==> config.mk <==
export PLATFORM = ihp-sg13g2
export DESIGN_NAME = pe_inject_arbiter
export DESIGN_NICKNAME = d
export VERILOG_FILES = /design/src/rtl/noc_pkg.sv /design/src/rtl/rr_arbiter.sv /design/src/rtl/pe_inject_arbiter.sv
export SDC_FILE = /design/constraint.sdc
export NUM_CORES = 1
export LEC_CHECK = 0
export BUFFER_PORTS_ARGS = -buffer_cell sg13g2_buf_4
export CAP_MARGIN = 20
export CORE_ASPECT_RATIO = 2
export CORE_MARGIN = 25
export CORE_UTILIZATION = 44
export DETAILED_ROUTE_END_ITERATION = 8
export PLACE_DENSITY = 0.82
export SKIP_CTS_REPAIR_TIMING = 1
export SYNTH_ARGS = -nofsm -noshare
export SYNTH_HDL_FRONTEND = slang
export SYNTH_HIERARCHICAL = 1
export SYNTH_SLANG_ARGS = --single-unit
==> constraint.sdc <==
create_clock -name clk -period 1.98 [get_ports clk]
set_input_delay 0.297 -clock clk [delete_from_list [all_inputs] [get_ports clk]]
set_output_delay 0.297 -clock clk [all_outputs]
set_load 0.01 [all_outputs]
==> src/rtl/noc_pkg.sv <==
// Shared NoC parameters and the PE injection FSM state type.
package noc_pkg;

    localparam int FLIT_W     = 20;
    localparam int PE_CREDITS = 7;

    typedef enum logic {
        INJ_IDLE   = 1'b0,
        INJ_LOCKED = 1'b1
    } inj_state_e;

endpackage

==> src/rtl/rr_arbiter.sv <==
// Combinational round-robin picker: first set request at or above ptr, wrapping mod N.
module rr_arbiter #(
    parameter int N  = 4,
    parameter int PW = $clog2(N)
) (
    input  logic [N-1:0]  req,
    input  logic [PW-1:0] ptr,
    output logic [N-1:0]  gnt
);

    localparam logic [N-1:0] ONE = N'(1);

    logic [N-1:0] rot;
    logic [N-1:0] pick;

    // Rotate so ptr sits at bit 0, isolate the lowest set bit, rotate back.
    always_comb begin
        rot  = N'({req, req} >> ptr);
        pick = rot & (~rot + ONE);
        gnt  = N'(({pick, pick} << ptr) >> N);
    end

endmodule

==> src/rtl/pe_inject_arbiter.sv <==
// Packet-atomic round-robin sharing of one credit-gated NoC injection port.
// Optional per-source flit counters are built when PE_INJ_ARB_STATS_EN is defined.
module pe_inject_arbiter
    import noc_pkg::*;
#(
    parameter int N       = 4,
    parameter int DW      = FLIT_W,
    parameter int CREDITS = PE_CREDITS
) (
    input  logic            clk,
    input  logic            rst,
    input  logic [N-1:0]    req,
    input  logic [N*DW-1:0] req_data,
    input  logic [N-1:0]    req_last,
    output logic [N-1:0]    gnt,
    input  logic            ci,
    output logic [DW-1:0]   dataout,
    output logic            out_valid,
    output logic            busy,
    output logic            cred_err,
    output logic [N*16-1:0] stat_flits
);

    localparam int             PW       = $clog2(N);
    localparam int             CW       = $clog2(CREDITS + 1);
    localparam logic [N-1:0]   ONE      = N'(1);
    localparam logic [CW-1:0]  CRED_MAX = CW'(CREDITS);

    inj_state_e     state_q, state_d;
    logic [PW-1:0]  ptr_q, ptr_d;
    logic [PW-1:0]  owner_q, owner_d;
    logic [CW-1:0]  cred_q, cred_d;
    logic           cred_err_q, cred_err_d;
    logic           out_valid_q, out_valid_d;
    logic [DW-1:0]  dataout_q, dataout_d;

    logic [N-1:0]   arb_req, arb_win;
    logic [PW-1:0]  arb_ptr, win_idx;
    logic           granted, win_last;
    logic [DW-1:0]  win_data;

    // While LOCKED the arbiter only sees the owner, so the pointer value does not matter.
    assign arb_req = (state_q == INJ_LOCKED) ? (req & (ONE << owner_q)) : req;
    assign arb_ptr = (state_q == INJ_LOCKED) ? owner_q : ptr_q;

    rr_arbiter #(.N(N), .PW(PW)) u_rr (
        .req (arb_req),
        .ptr (arb_ptr),
        .gnt (arb_win)
    );

    assign gnt     = (cred_q != '0) ? arb_win : '0;
    assign granted = |gnt;

    always_comb begin
        // NOTE: every combinational output gets a default first so no path leaves it unassigned (no latch).
        win_idx  = '0;
        win_last = 1'b0;
        win_data = '0;
        for (int i = 0; i < N; i++) begin
            if (gnt[i]) begin
                win_idx  = PW'(i);
                win_last = req_last[i];
                win_data = req_data[i*DW +: DW];
            end
        end
    end

    always_comb begin
        state_d     = state_q;
        ptr_d       = ptr_q;
        owner_d     = owner_q;
        cred_d      = cred_q;
        cred_err_d  = cred_err_q;
        out_valid_d = granted;
        dataout_d   = granted ? win_data : dataout_q;

        if (granted) begin
            if (win_last) begin
                state_d = INJ_IDLE;
                ptr_d   = (win_idx == PW'(N - 1)) ? '0 : win_idx + PW'(1);
            end else begin
                state_d = INJ_LOCKED;
                owner_d = win_idx;
            end
        end

        // A grant and a credit return in the same cycle cancel out.
        if (granted && !ci) begin
            cred_d = cred_q - CW'(1);
        end else if (!granted && ci) begin
            if (cred_q == CRED_MAX) begin
                cred_err_d = 1'b1;
            end else begin
                cred_d = cred_q + CW'(1);
            end
        end
    end

    // NOTE: sequential state uses non-blocking assignments so all flops update together at the edge.
    always_ff @(posedge clk or negedge rst) begin
        if (!rst) begin
            state_q     <= INJ_IDLE;
            ptr_q       <= '0;
            owner_q     <= '0;
            cred_q      <= CRED_MAX;
            cred_err_q  <= 1'b0;
            out_valid_q <= 1'b0;
            dataout_q   <= '0;
        end else begin
            state_q     <= state_d;
            ptr_q       <= ptr_d;
            owner_q     <= owner_d;
            cred_q      <= cred_d;
            cred_err_q  <= cred_err_d;
            out_valid_q <= out_valid_d;
            dataout_q   <= dataout_d;
        end
    end

    assign busy      = (state_q == INJ_LOCKED);
    assign cred_err  = cred_err_q;
    assign out_valid = out_valid_q;
    assign dataout   = dataout_q;

`ifdef PE_INJ_ARB_STATS_EN
    logic [N-1:0][15:0] stat_q, stat_d;

    always_comb begin
        stat_d = stat_q;
        for (int i = 0; i < N; i++) begin
            if (gnt[i] && (stat_q[i] != 16'hFFFF)) begin
                stat_d[i] = stat_q[i] + 16'd1;
            end
        end
    end

    always_ff @(posedge clk or negedge rst) begin
        if (!rst) begin
            stat_q <= '0;
        end else begin
            stat_q <= stat_d;
        end
    end

    assign stat_flits = stat_q;
`else
    assign stat_flits = '0;
`endif

endmodule

==> parameters.txt, run 1 <==
Parameter                              Value

Detailed routing
  Routed len/inst    approximately 32 um
  Routed wire length    roughly 15000 um
  Drt first-iter violations    around 200
  Drt first pass iters    4
  Remaining antenna violation count    0
  Routed via count divided by cell count    between 5 and 6
  Number of DRC violations after detailed routing    0
  Overall via count from detail_route    roughly 2500

Yosys
  Avg Synthesized Cell Area    ~13 um^2
  Post-synthesis instance total    320
  Total of flip-flops plus latches after synthesis    30
  Part of the Yosys area used for sequential elements    a little over a third
  Post-synthesis cell type count    29
  Count of yosys warnings during synthesis    4
  Post-synthesis instance area    around 4200 um^2
  Leading register cell type out of synthesis    sg13g2_dfrbpq_1

Final layout
  Number of nets in the layout    549
  Number of fill cells    between 400 and 500
  Ratio of cells with drive above 1 in the final layout    between 30% and 40%
  Layout overhead on the synthesized area    45.7%
  ANT cells    0

Clocking
  Clock tree from TritonCTS    built
  Max Buffers Root-to-Sink    2
  H-tree lvl count    3
  Reg clk slew, reported paths    ~0.04 ns
  Number of clock sinks    30
  Clock latency on the worst-skew pair    about 0.22 ns
  Clock tree root buffer cell    sg13g2_buf_4
  TritonCTS buffer count    9

Timing
  Transition time at the pin with the least slew margin    0.360 ns
  Normalized max-slew margin    85.7%
  Hold violation count in the final report    0
  Clock Skews    approximately 0.0032 ns
  Max-slew violations    0
  Setup-failing EPs final    0
  Timing-limited maximum frequency    0.535 GHz
  RSZ-0062 raised after global routing    no
  Post-layout worst setup margin    about 0.11 ns
  Shortest clock period the worst path allows after layout    between 1.5 and 2 ns
  Max-fanout violation count    0
  Fraction of the cycle the final worst path needs    94.4%

Worst setup path
  Worst R2R Setup Slack    0.12 ns
  Buffer and inverter count on the worst path    3
  WS Path Type    register to output port
  Startpoint type of the worst setup path    register
  CP max stage cell    sg13g2_a221oi_1
  Maximum fanout along the worst path    8
  CP required    ~1.7 ns
  RR Endpoint    dataout[3]
  Cell Chain, Critical Path    mux2_1, xnor2_1, a221oi_1, buf_1, buf_1, and2_1, buf_4
  Sort of element at the end of the critical path    output port
  Delay-heaviest family, CP    buffers and inverters
  Path depth of the worst reg2reg path    10
  Origin of the critical flop-to-flop path    busy
  Arrival time reported for the critical path endpoint    1.57 ns
  Crit-path max cell delay    0.28 ns
  Cell with the most instances on the worst path    sg13g2_buf_1

Floorplanning
  Die Wd    between 100 and 150 um
  Core Region    9020 um^2
  Effective utilization at floorplan    between 40% and 50%
  Die ar.    ~22000 um^2
  Std-Cell Rows    35
  Die Y-Extent    around 190 um
  Tap cell count    0
  Boundary pin count    between 150 and 200

Place
  Count of port buffers added during placement    ~120
  Final weighted congestion in routability-driven placement    0.612
  Post-DP HPWL    ~13000 um
  Setup Slack @ Placement    about 0.069 ns

Min path
  Path class of the lowest-slack min-delay path    primary input to async pin

Power and ir drop
  Max VDD drop    about 0.016 V
  PD cells    605 nW/um^2
  Total power    approximately 3.7 mW
  Leakage power figure    approximately 230 nW

Run
  Number of maximum-capacitance violations    0

Global routing
  Via count of the first global-routing pass    between 2000 and 3000
  Largest net degree at the start of global routing    9
  Wire length of the first global-routing pass    roughly 21000 um
  Global route total overflow    0
  Overall track demand over capacity in global routing    8.92%
  Number of antenna violations at the first check in global routing    0

Outcome
  Run status    finished clean
==> through the flow <==
step                setup TNS, ns  hold WS (ns)  util, %  instances  cell area, um^2
floorplan                       0         0.287        -        383             4610
global placement                0         0.274     65.2        445             5880
detailed placement              0         0.278     65.2        445             5880
CTS                       -0.0550         0.263     66.7        456             6020
global route                    0         0.248     67.1        458             6050
finish                          0         0.272     67.1        458             6050
==> cells in the final DEF, fill, tap and decap left out, types with 11 or more instances in the layout <==
| cell | n |
|---|---|
| sg13g2_buf_1 | 23 |
| sg13g2_buf_4 | 127 |
| sg13g2_nand2_1 | 21 |
| sg13g2_a21o_1 | 21 |
| sg13g2_a22oi_1 | 20 |
| sg13g2_inv_1 | 11 |
| sg13g2_dfrbpq_1 | 29 |
| sg13g2_nand2b_1 | 25 |
| sg13g2_tielo | 64 |
| sg13g2_and2_1 | 11 |
| sg13g2_o21ai_1 | 52 |
==> per-layer routing <==
metal / global-route usage, % / part of all wire (%) / wire [um]
Metal5: 0 / 0.10 / 15
Metal4: 0 / 3.0 / 439
Metal2: 24.2 / 55 / 8130
Metal3: 12.7 / 42 / 6150
==> cells by family after synthesis <==
| group | share of synthesized area [%] |
|---|---|
| xor gates and xnor gates | 0.349 |
| DFF | 35.4 |
| other | 0.175 |
| and+or+nand+nor | 18.4 |
| AOI/OAI and AO/OA | 25.2 |
| buffers and inverters | 16.9 |
| muxes | 3.54 |
==> area by class of cell <==
cell class / count / area (um^2) / share of cell area (%)
clock buffers: 9 / 131 / 2.16
clock inverters: 2 / 10.9 / 0.180
inverters: 10 / 56.2 / 0.929
multi-input cells: 196 / 1990 / 32.8
flip-flops and latches: 30 / 1470 / 24.3
tie cells: 64 / 464 / 7.67
repair buffers: 147 / 1930 / 31.9
==> sequential cells by signal, indices dropped and copies added (netlist names) <==
register / cells
ptr_q: 2
busy: 1
out_valid: 1
dataout: 20
cred_q: 3
cred_err: 1
owner_q: 2
==> report_power, final <==
group	switching [mW]	internal [mW]
combinational	1.02	0.936
clock	0.150	0.169
sequential	0.129	1.26
total	1.30	2.36
==> how the worst max path moves through the flow <==
stage,from,depth (start not counted),slack [ns],to
finish,busy,7,0.11,gnt[2]
global route,busy,10,0.006,dataout[12]
CTS,busy,8,-0.05,gnt[1]
detailed placement,busy,10,0.07,dataout[3]
global placement,busy,10,0.15,dataout[8]
floorplan,busy,9,0.24,ptr_q[0]
==> cell usage after synthesis (6+ instances only) <==
master            n  area share, %
sg13g2_nand2b_1  25            5.5
sg13g2_and2_1    12            2.6
sg13g2_buf_2      6            1.3
sg13g2_mux2_1     6            2.6
sg13g2_inv_1      9            1.2
sg13g2_a22oi_1   20            5.2
sg13g2_o21ai_1   52             11
sg13g2_nor2_1     6            1.0
sg13g2_nand2_1   21            3.7
sg13g2_buf_1     75             13
sg13g2_a21o_1    21            6.4
sg13g2_a21oi_1    7            1.5
sg13g2_dfrbpq_1  30             35
(Power assumes the default switching activity.)
==> run 2: changes to the inputs <==
CORE_ASPECT_RATIO = not set   (was 2)
==> run 2 against run 1 <==
Final cell count fell by 0.22%. Largest power group unchanged. Register-to-register slack gained 0.02 ns. Critical path type is now register to register. Sequential share of layout area rose by 0.066 points.
==> parameters.txt, run 2 (synthesis gave the netlist of run 1 again) <==
Parameter                              Value

Outcome
  Run status    finished clean

Detailed routing
  Overall via count from detail_route    2451 (-3.3%)
  Routed wire length    14000 um (-5.0%)
  Routed via count divided by cell count    5.36 (-3.1%)
  Remaining antenna violation count    0 (unchanged)
  Drt first-iter violations    154 (-24%)
  Routed len/inst    30.6 um (-4.8%)
  Number of DRC violations after detailed routing    0 (unchanged)
  Drt first pass iters    4 (unchanged)

Timing
  Hold violation count in the final report    0 (unchanged)
  Post-layout worst setup margin    0.135 ns (+0.0239 ns)
  Shortest clock period the worst path allows after layout    1.84 ns (-0.0239 ns)
  Max-slew violations    0 (unchanged)
  Setup-failing EPs final    0 (unchanged)
  Clock Skews    0.00283 ns (-0.000367 ns)
  Normalized max-slew margin    85.8% (+0.16 points)
  Max-fanout violation count    0 (unchanged)
  RSZ-0062 raised after global routing    no
  Fraction of the cycle the final worst path needs    93.2% (-1.2 points)
  Transition time at the pin with the least slew margin    0.356 ns (-0.00395 ns)
  Timing-limited maximum frequency    0.542 GHz (+1.3%)
  Worst hold slack    0.286 ns (+0.0143 ns)

Power and ir drop
  Share of total power in the clock network    8.6% (about the same)
  Switching power share of the total    35.1% (-0.44 points)
  Leakage power figure    237 nW (+2.8%)
  Share of power burned in registers    38.3% (+0.5 points)
  PD cells    597 nW/um^2 (-1.3%)
  NetSw    1.26 mW (-2.8%)
  Internal Dissipation    2.34 mW (-0.88%)
  Max VDD drop    0.00630 V (-61%)
  Combinational cell fraction of total power    53.1% (-0.4 points)

Floorplanning
  Tap cell count    0 (unchanged)
  Die Wd    147 um (+24%)
  Die Y-Extent    147 um (-21%)
  Boundary pin count    182 (unchanged)
  Die ar.    21700 um^2 (-2.7%)
  Std-Cell Rows    25 (-29%)
  Effective utilization at floorplan    45.6% (-0.50 points)
  Core Region    9120 um^2 (+1.1%)

Global routing
  Busiest grt layer    Metal2
  GR Layer Usage Metal4    0% (unchanged)
  Via count of the first global-routing pass    2512 (+0.36%)
  Fraction of Metal3 tracks used by global routing    15.1% (+2.4 points)
  Number of antenna violations at the first check in global routing    0 (unchanged)
  Global route total overflow    0 (unchanged)
  Overall track demand over capacity in global routing    8.64% (-0.29 points)
  Wire length of the first global-routing pass    19800 um (-3.8%)
  GR Metal2 Demand/Resource    20.0% (-4.2 points)
  Largest net degree at the start of global routing    9 (unchanged)

Worst setup path
  Arrival time reported for the critical path endpoint    1.93 ns (+0.36 ns)
  Startpoint type of the worst setup path    register
  Worst R2R Setup Slack    0.14 ns (+0.02 ns)
  Maximum fanout along the worst path    8 (unchanged)
  Crit-path max cell delay    0.34 ns (+0.06 ns)
  Sort of element at the end of the critical path    register
  CP required    2.06 ns (+0.38 ns)
  Buffer and inverter count on the worst path    1 (-2)
  Origin of the critical flop-to-flop path    busy
  Cell Chain, Critical Path    mux2_2, xnor2_1, a221oi_1, or2_1, buf_1, a21o_1, a22oi_1, o21ai_1
  Path depth of the worst reg2reg path    8 (-2)
  RR Endpoint    dataout[12]
  CP max stage cell    sg13g2_a221oi_1
  Delay-heaviest family, CP    compound AO/OA/AOI/OAI gates
  WS Path Type    register to register

Place
  Setup Slack @ Placement    0.0858 ns (+0.0168 ns)
  Post-DP HPWL    12300 um (-3.6%)
  Final weighted congestion in routability-driven placement    0.618 (+1.0%)
  Count of port buffers added during placement    117 (unchanged)

Final layout
  Flip-flop count of the largest register after layout    20 (unchanged)
  Ratio of cells with drive above 1 in the final layout    29.5% (-1.2 points)
  Highest-count cells in the layout ignoring fill and taps    sg13g2_buf_4 (127), sg13g2_tielo (64), sg13g2_o21ai_1 (52)
  Number of nets in the layout    548 (-0.18%)
  Layout overhead on the synthesized area    45.3%
  Commonest non-fill, non-tap cell in the layout    sg13g2_buf_4
  ANT cells    0 (unchanged)

Run
  Number of maximum-capacitance violations    0 (unchanged)

Clocking
  Number of clock sinks    30 (unchanged)
  Max Buffers Root-to-Sink    2 (unchanged)
  Clock latency on the worst-skew pair    0.22 ns (about the same)
  Clock tree from TritonCTS    built
  TritonCTS buffer count    9 (unchanged)
  Reg clk slew, reported paths    0.04 ns (about the same)
  Clock tree root buffer cell    sg13g2_buf_4
  H-tree lvl count    3 (unchanged)

Min path
  Path class of the lowest-slack min-delay path    primary input to async pin
run 2: cell count changes in the layout (fill, tap and decap cells not counted), sizes merged:
| cell | before | now |
|---|---|---|
| buf | 156 | 155 |
run 2: power groups by stage:
| stage | Sequential (mW) | Clock [mW] | Combinational, mW |
|---|---|---|---|
| final | 1.38 | 0.311 | 1.91 |
| after global routing | 1.41 | 0.352 | 2.10 |
| after CTS | 1.38 | 0.320 | 1.90 |
| after detailed placement | 1.39 | 0 | 1.89 |
| after global placement | 1.38 | 0 | 1.84 |
| after floorplan | 1.41 | 0 | 1.16 |
run 2: worst max path at each step:
stage,from,to,slack (ns),cells past startpoint
2_1_floorplan,busy,ptr_q[0],0.24,9
3_3_place_gp,busy,dataout[10],0.19,8
3_5_place_dp,busy,dataout[12],0.09,8
4_1_cts,busy,gnt[3],-0.01,7
5_1_grt,busy,dataout[15],0.01,9
6_report,busy,dataout[12],0.14,8
run 2: stage by stage:
step / setup TNS (ns) / util (%) / instance area [um^2] / total power [mW] / std cells
after floorplan: 0 / - / 4610 / 2.57 / 383
after global placement: 0 / 64.5 / 5880 / 3.22 / 445
after detailed placement: 0 / 64.5 / 5880 / 3.28 / 445
after CTS: -0.0140 / 66.0 / 6020 / 3.60 / 456
after global routing: 0 / 66.2 / 6040 / 3.86 / 457
final: 0 / 66.2 / 6040 / 3.60 / 457
run 2: layer usage:
layer	routed length (um)	share of wire, %	up-vias
Metal5	0	0	-
Metal4	533	3.8	0
Metal3	7140	51	71
Metal2	6320	45	1114
Metal1	-	-	1266
run 2: cell type report:
class / count / area [um^2]
fillers: 479 / 3080
multi-input cells: 196 / 1990
repair buffers: 146 / 1920
flip-flops and latches: 30 / 1470
tie cells: 64 / 464
clock buffers: 9 / 131
inverters: 10 / 56.2
clock inverters: 2 / 10.9
==> run 3: changes to the inputs <==
CORE_UTILIZATION = 40   (was 44)
PLACE_DENSITY = 0.79   (was 0.82)
clock period = 1.69 ns   (was 1.98 ns; I/O delays follow)
==> run 3 against run 2 <==
Wire length rose by 7.3%. Power rose by 36%. The run now ends with setup timing unresolved. Worst hold slack got worse by 0.054 ns. Clock skew rose by 0.00087 ns. Global-route usage fell by 0.54 points. Sequential cell count did not move. Sequential share of layout area fell by 2.0 points. Register-to-register slack got worse by 0.17 ns. Setup slack got worse by 0.17 ns. Utilization barely moved. Final cell count rose by 7.7%. Critical path depth fell by 2.
==> parameters.txt, run 3 (synthesis gave the netlist of run 1 again) <==
Parameter                              Value

Final layout
  Ratio of cells with drive above 1 in the final layout    35.2% (+5.6 points)
  Final core area utilization    66.2% (about the same)
  Number of nets in the layout    583 (+6.4%)
  Cell area after layout    6590 um^2 (+9.2%)
  Highest-count cells in the layout ignoring fill and taps    sg13g2_buf_4 (127), sg13g2_tielo (64), sg13g2_o21ai_1 (52)
  Layout overhead on the synthesized area    58.6%
  ANT cells    0 (unchanged)
  Commonest non-fill, non-tap cell in the layout    sg13g2_buf_4
  Flip-flop count of the largest register after layout    20 (unchanged)

Min path
  Path class of the lowest-slack min-delay path    primary input to async pin

Floorplanning
  Tap cell count    0 (unchanged)
  Die Wd    152 um (+3.2%)
  Std-Cell Rows    26 (+4.0%)
  Die Y-Extent    152 um (+3.2%)
  Effective utilization at floorplan    41.7% (-3.8 points)
  Boundary pin count    182 (unchanged)
  Die ar.    23100 um^2 (+6.6%)
  Core Region    9950 um^2 (+9.2%)

Global routing
  Largest net degree at the start of global routing    9 (unchanged)
  Overall track demand over capacity in global routing    8.10% (-0.54 points)
  Busiest grt layer    Metal2
  GR Layer Usage Metal4    0% (unchanged)
  Fraction of Metal3 tracks used by global routing    13.8% (-1.2 points)
  Number of antenna violations at the first check in global routing    0 (unchanged)
  Via count of the first global-routing pass    2514 (+0.080%)
  Wire length of the first global-routing pass    20400 um (+3.2%)
  Global route total overflow    0 (unchanged)
  GR Metal2 Demand/Resource    19.1% (-0.88 points)

Detailed routing
  Routed len/inst    30.5 um (-0.32%)
  Drt first pass iters    4 (unchanged)
  Overall via count from detail_route    2657 (+8.4%)
  Drt first-iter violations    225 (+46%)
  Number of DRC violations after detailed routing    0 (unchanged)
  Remaining antenna violation count    0 (unchanged)
  Routed wire length    15000 um (+7.3%)
  Routed via count divided by cell count    5.40 (+0.69%)

Worst setup path
  Startpoint type of the worst setup path    register
  CP required    1.44 ns (-0.62 ns)
  Arrival time reported for the critical path endpoint    1.47 ns (-0.46 ns)
  Maximum fanout along the worst path    8 (unchanged)
  Launch point of the critical path    busy
  WS Path Type    register to output port
  Origin of the critical flop-to-flop path    busy
  Sort of element at the end of the critical path    output port

Power and ir drop
  Internal Dissipation    3.22 mW (+38%)
  Total power    4.90 mW (+36%)
  NetSw    1.68 mW (+33%)
  Max VDD drop    0.0106 V (+68%)
  Combinational cell fraction of total power    59.2% (+6.1 points)
  Leakage power figure    269 nW (+14%)
  Share of total power in the clock network    7.6% (-1.0 points)
  Switching power share of the total    34.3% (-0.78 points)
  PD cells    744 nW/um^2 (+25%)
  Share of power burned in registers    33.2% (-5.1 points)

Timing
  Shortest clock period the worst path allows after layout    roughly 1.7 ns
  Timing-limited maximum frequency    roughly 0.58 GHz
  Post-layout worst setup margin    -0.0349 ns (-0.170 ns)
  Transition time at the pin with the least slew margin    0.301 ns (-0.0551 ns)
  Fraction of the cycle the final worst path needs    102%
  Hold violation count in the final report    0 (unchanged)
  Setup-failing EPs final    11 (+11)
  RSZ-0062 raised after global routing    yes
  Clock Skews    0.00370 ns (+0.000870 ns)
  Max-slew violations    0 (unchanged)
  Summed negative setup slack over all endpoints    -0.222 ns (-0.222 ns)
  Max-fanout violation count    0 (unchanged)
  Normalized max-slew margin    88.0% (+2.2 points)

Clocking
  Reg clk slew, reported paths    0.04 ns (about the same)
  Number of clock sinks    30 (unchanged)
  Clock tree from TritonCTS    built
  Clock tree root buffer cell    sg13g2_buf_4
  H-tree lvl count    3 (unchanged)
  Max Buffers Root-to-Sink    2 (unchanged)
  TritonCTS buffer count    9 (unchanged)
  Clock latency on the worst-skew pair    0.22 ns (about the same)

Run
  Number of maximum-capacitance violations    0 (unchanged)

Place
  Area post-placement    5970 um^2 (+1.7%)
  Setup Slack @ Placement    -0.0657 ns (-0.152 ns)
  Final weighted congestion in routability-driven placement    0.607 (-1.9%)
  Post-DP HPWL    12500 um (+1.7%)
  Count of port buffers added during placement    117 (unchanged)

Outcome
  Run status    finished, violations left
  Violations in the final reports    setup timing
[run 3: final cells by class]
| class | count | area (um^2) |
|---|---|---|
| tie | 64 | 464 |
| multi-input combinational | 196 | 2040 |
| clock buffer | 9 | 131 |
| inverter | 10 | 58.1 |
| fill | 495 | 3360 |
| sequential | 30 | 1480 |
| clock inverter | 2 | 10.9 |
| timing repair buffer | 181 | 2420 |
[run 3: power groups by stage]
| stage | combinational, mW | sequential [mW] | clock, mW |
|---|---|---|---|
| 2_1_floorplan | 1.37 | 1.65 | 0 |
| 3_3_place_gp | 2.30 | 1.62 | 0 |
| 3_5_place_dp | 2.38 | 1.63 | 0 |
| 4_1_cts | 2.39 | 1.62 | 0.373 |
| 5_1_grt | 3.16 | 1.66 | 0.406 |
| 6_report | 2.90 | 1.63 | 0.372 |
[run 3: final timing paths]
kind | to | slack [ns] | depth (start not counted)
setup reg to reg | dataout[6] | -0.03 | 10
min in group clk | dataout[6] | 0.25 | 3
max in group asynchronous | dataout[2] | 0.98 | 3
setup / recovery | gnt[2] | -0.03 | 6
hold / removal | dataout[9] | 0.23 | 1
hold reg to reg | dataout[2] | 0.28 | 2
[run 3: routing by layer]
layer   up-vias  routed length [um]
Metal5        -                   0
Metal4        0                 595
Metal3       89                7030
Metal2     1231                7390
Metal1     1337                   -
[run 3: worst max-delay path: stages (launching register included)]
cell	delay, ns
sg13g2_dfrbpq_2	0.23
sg13g2_mux2_2	0.24
sg13g2_a21o_1	0.13
sg13g2_a221oi_1	0.28
sg13g2_buf_2	0.17
sg13g2_and2_1	0.12
sg13g2_buf_8	0.09
[run 3: through the flow]
| step | cells | hold slack [ns] |
|---|---|---|
| after floorplan | 383 | 0.287 |
| after global placement | 448 | 0.275 |
| after detailed placement | 448 | 0.278 |
| after CTS | 459 | 0.226 |
| after global routing | 492 | 0.209 |
| final | 492 | 0.233 |
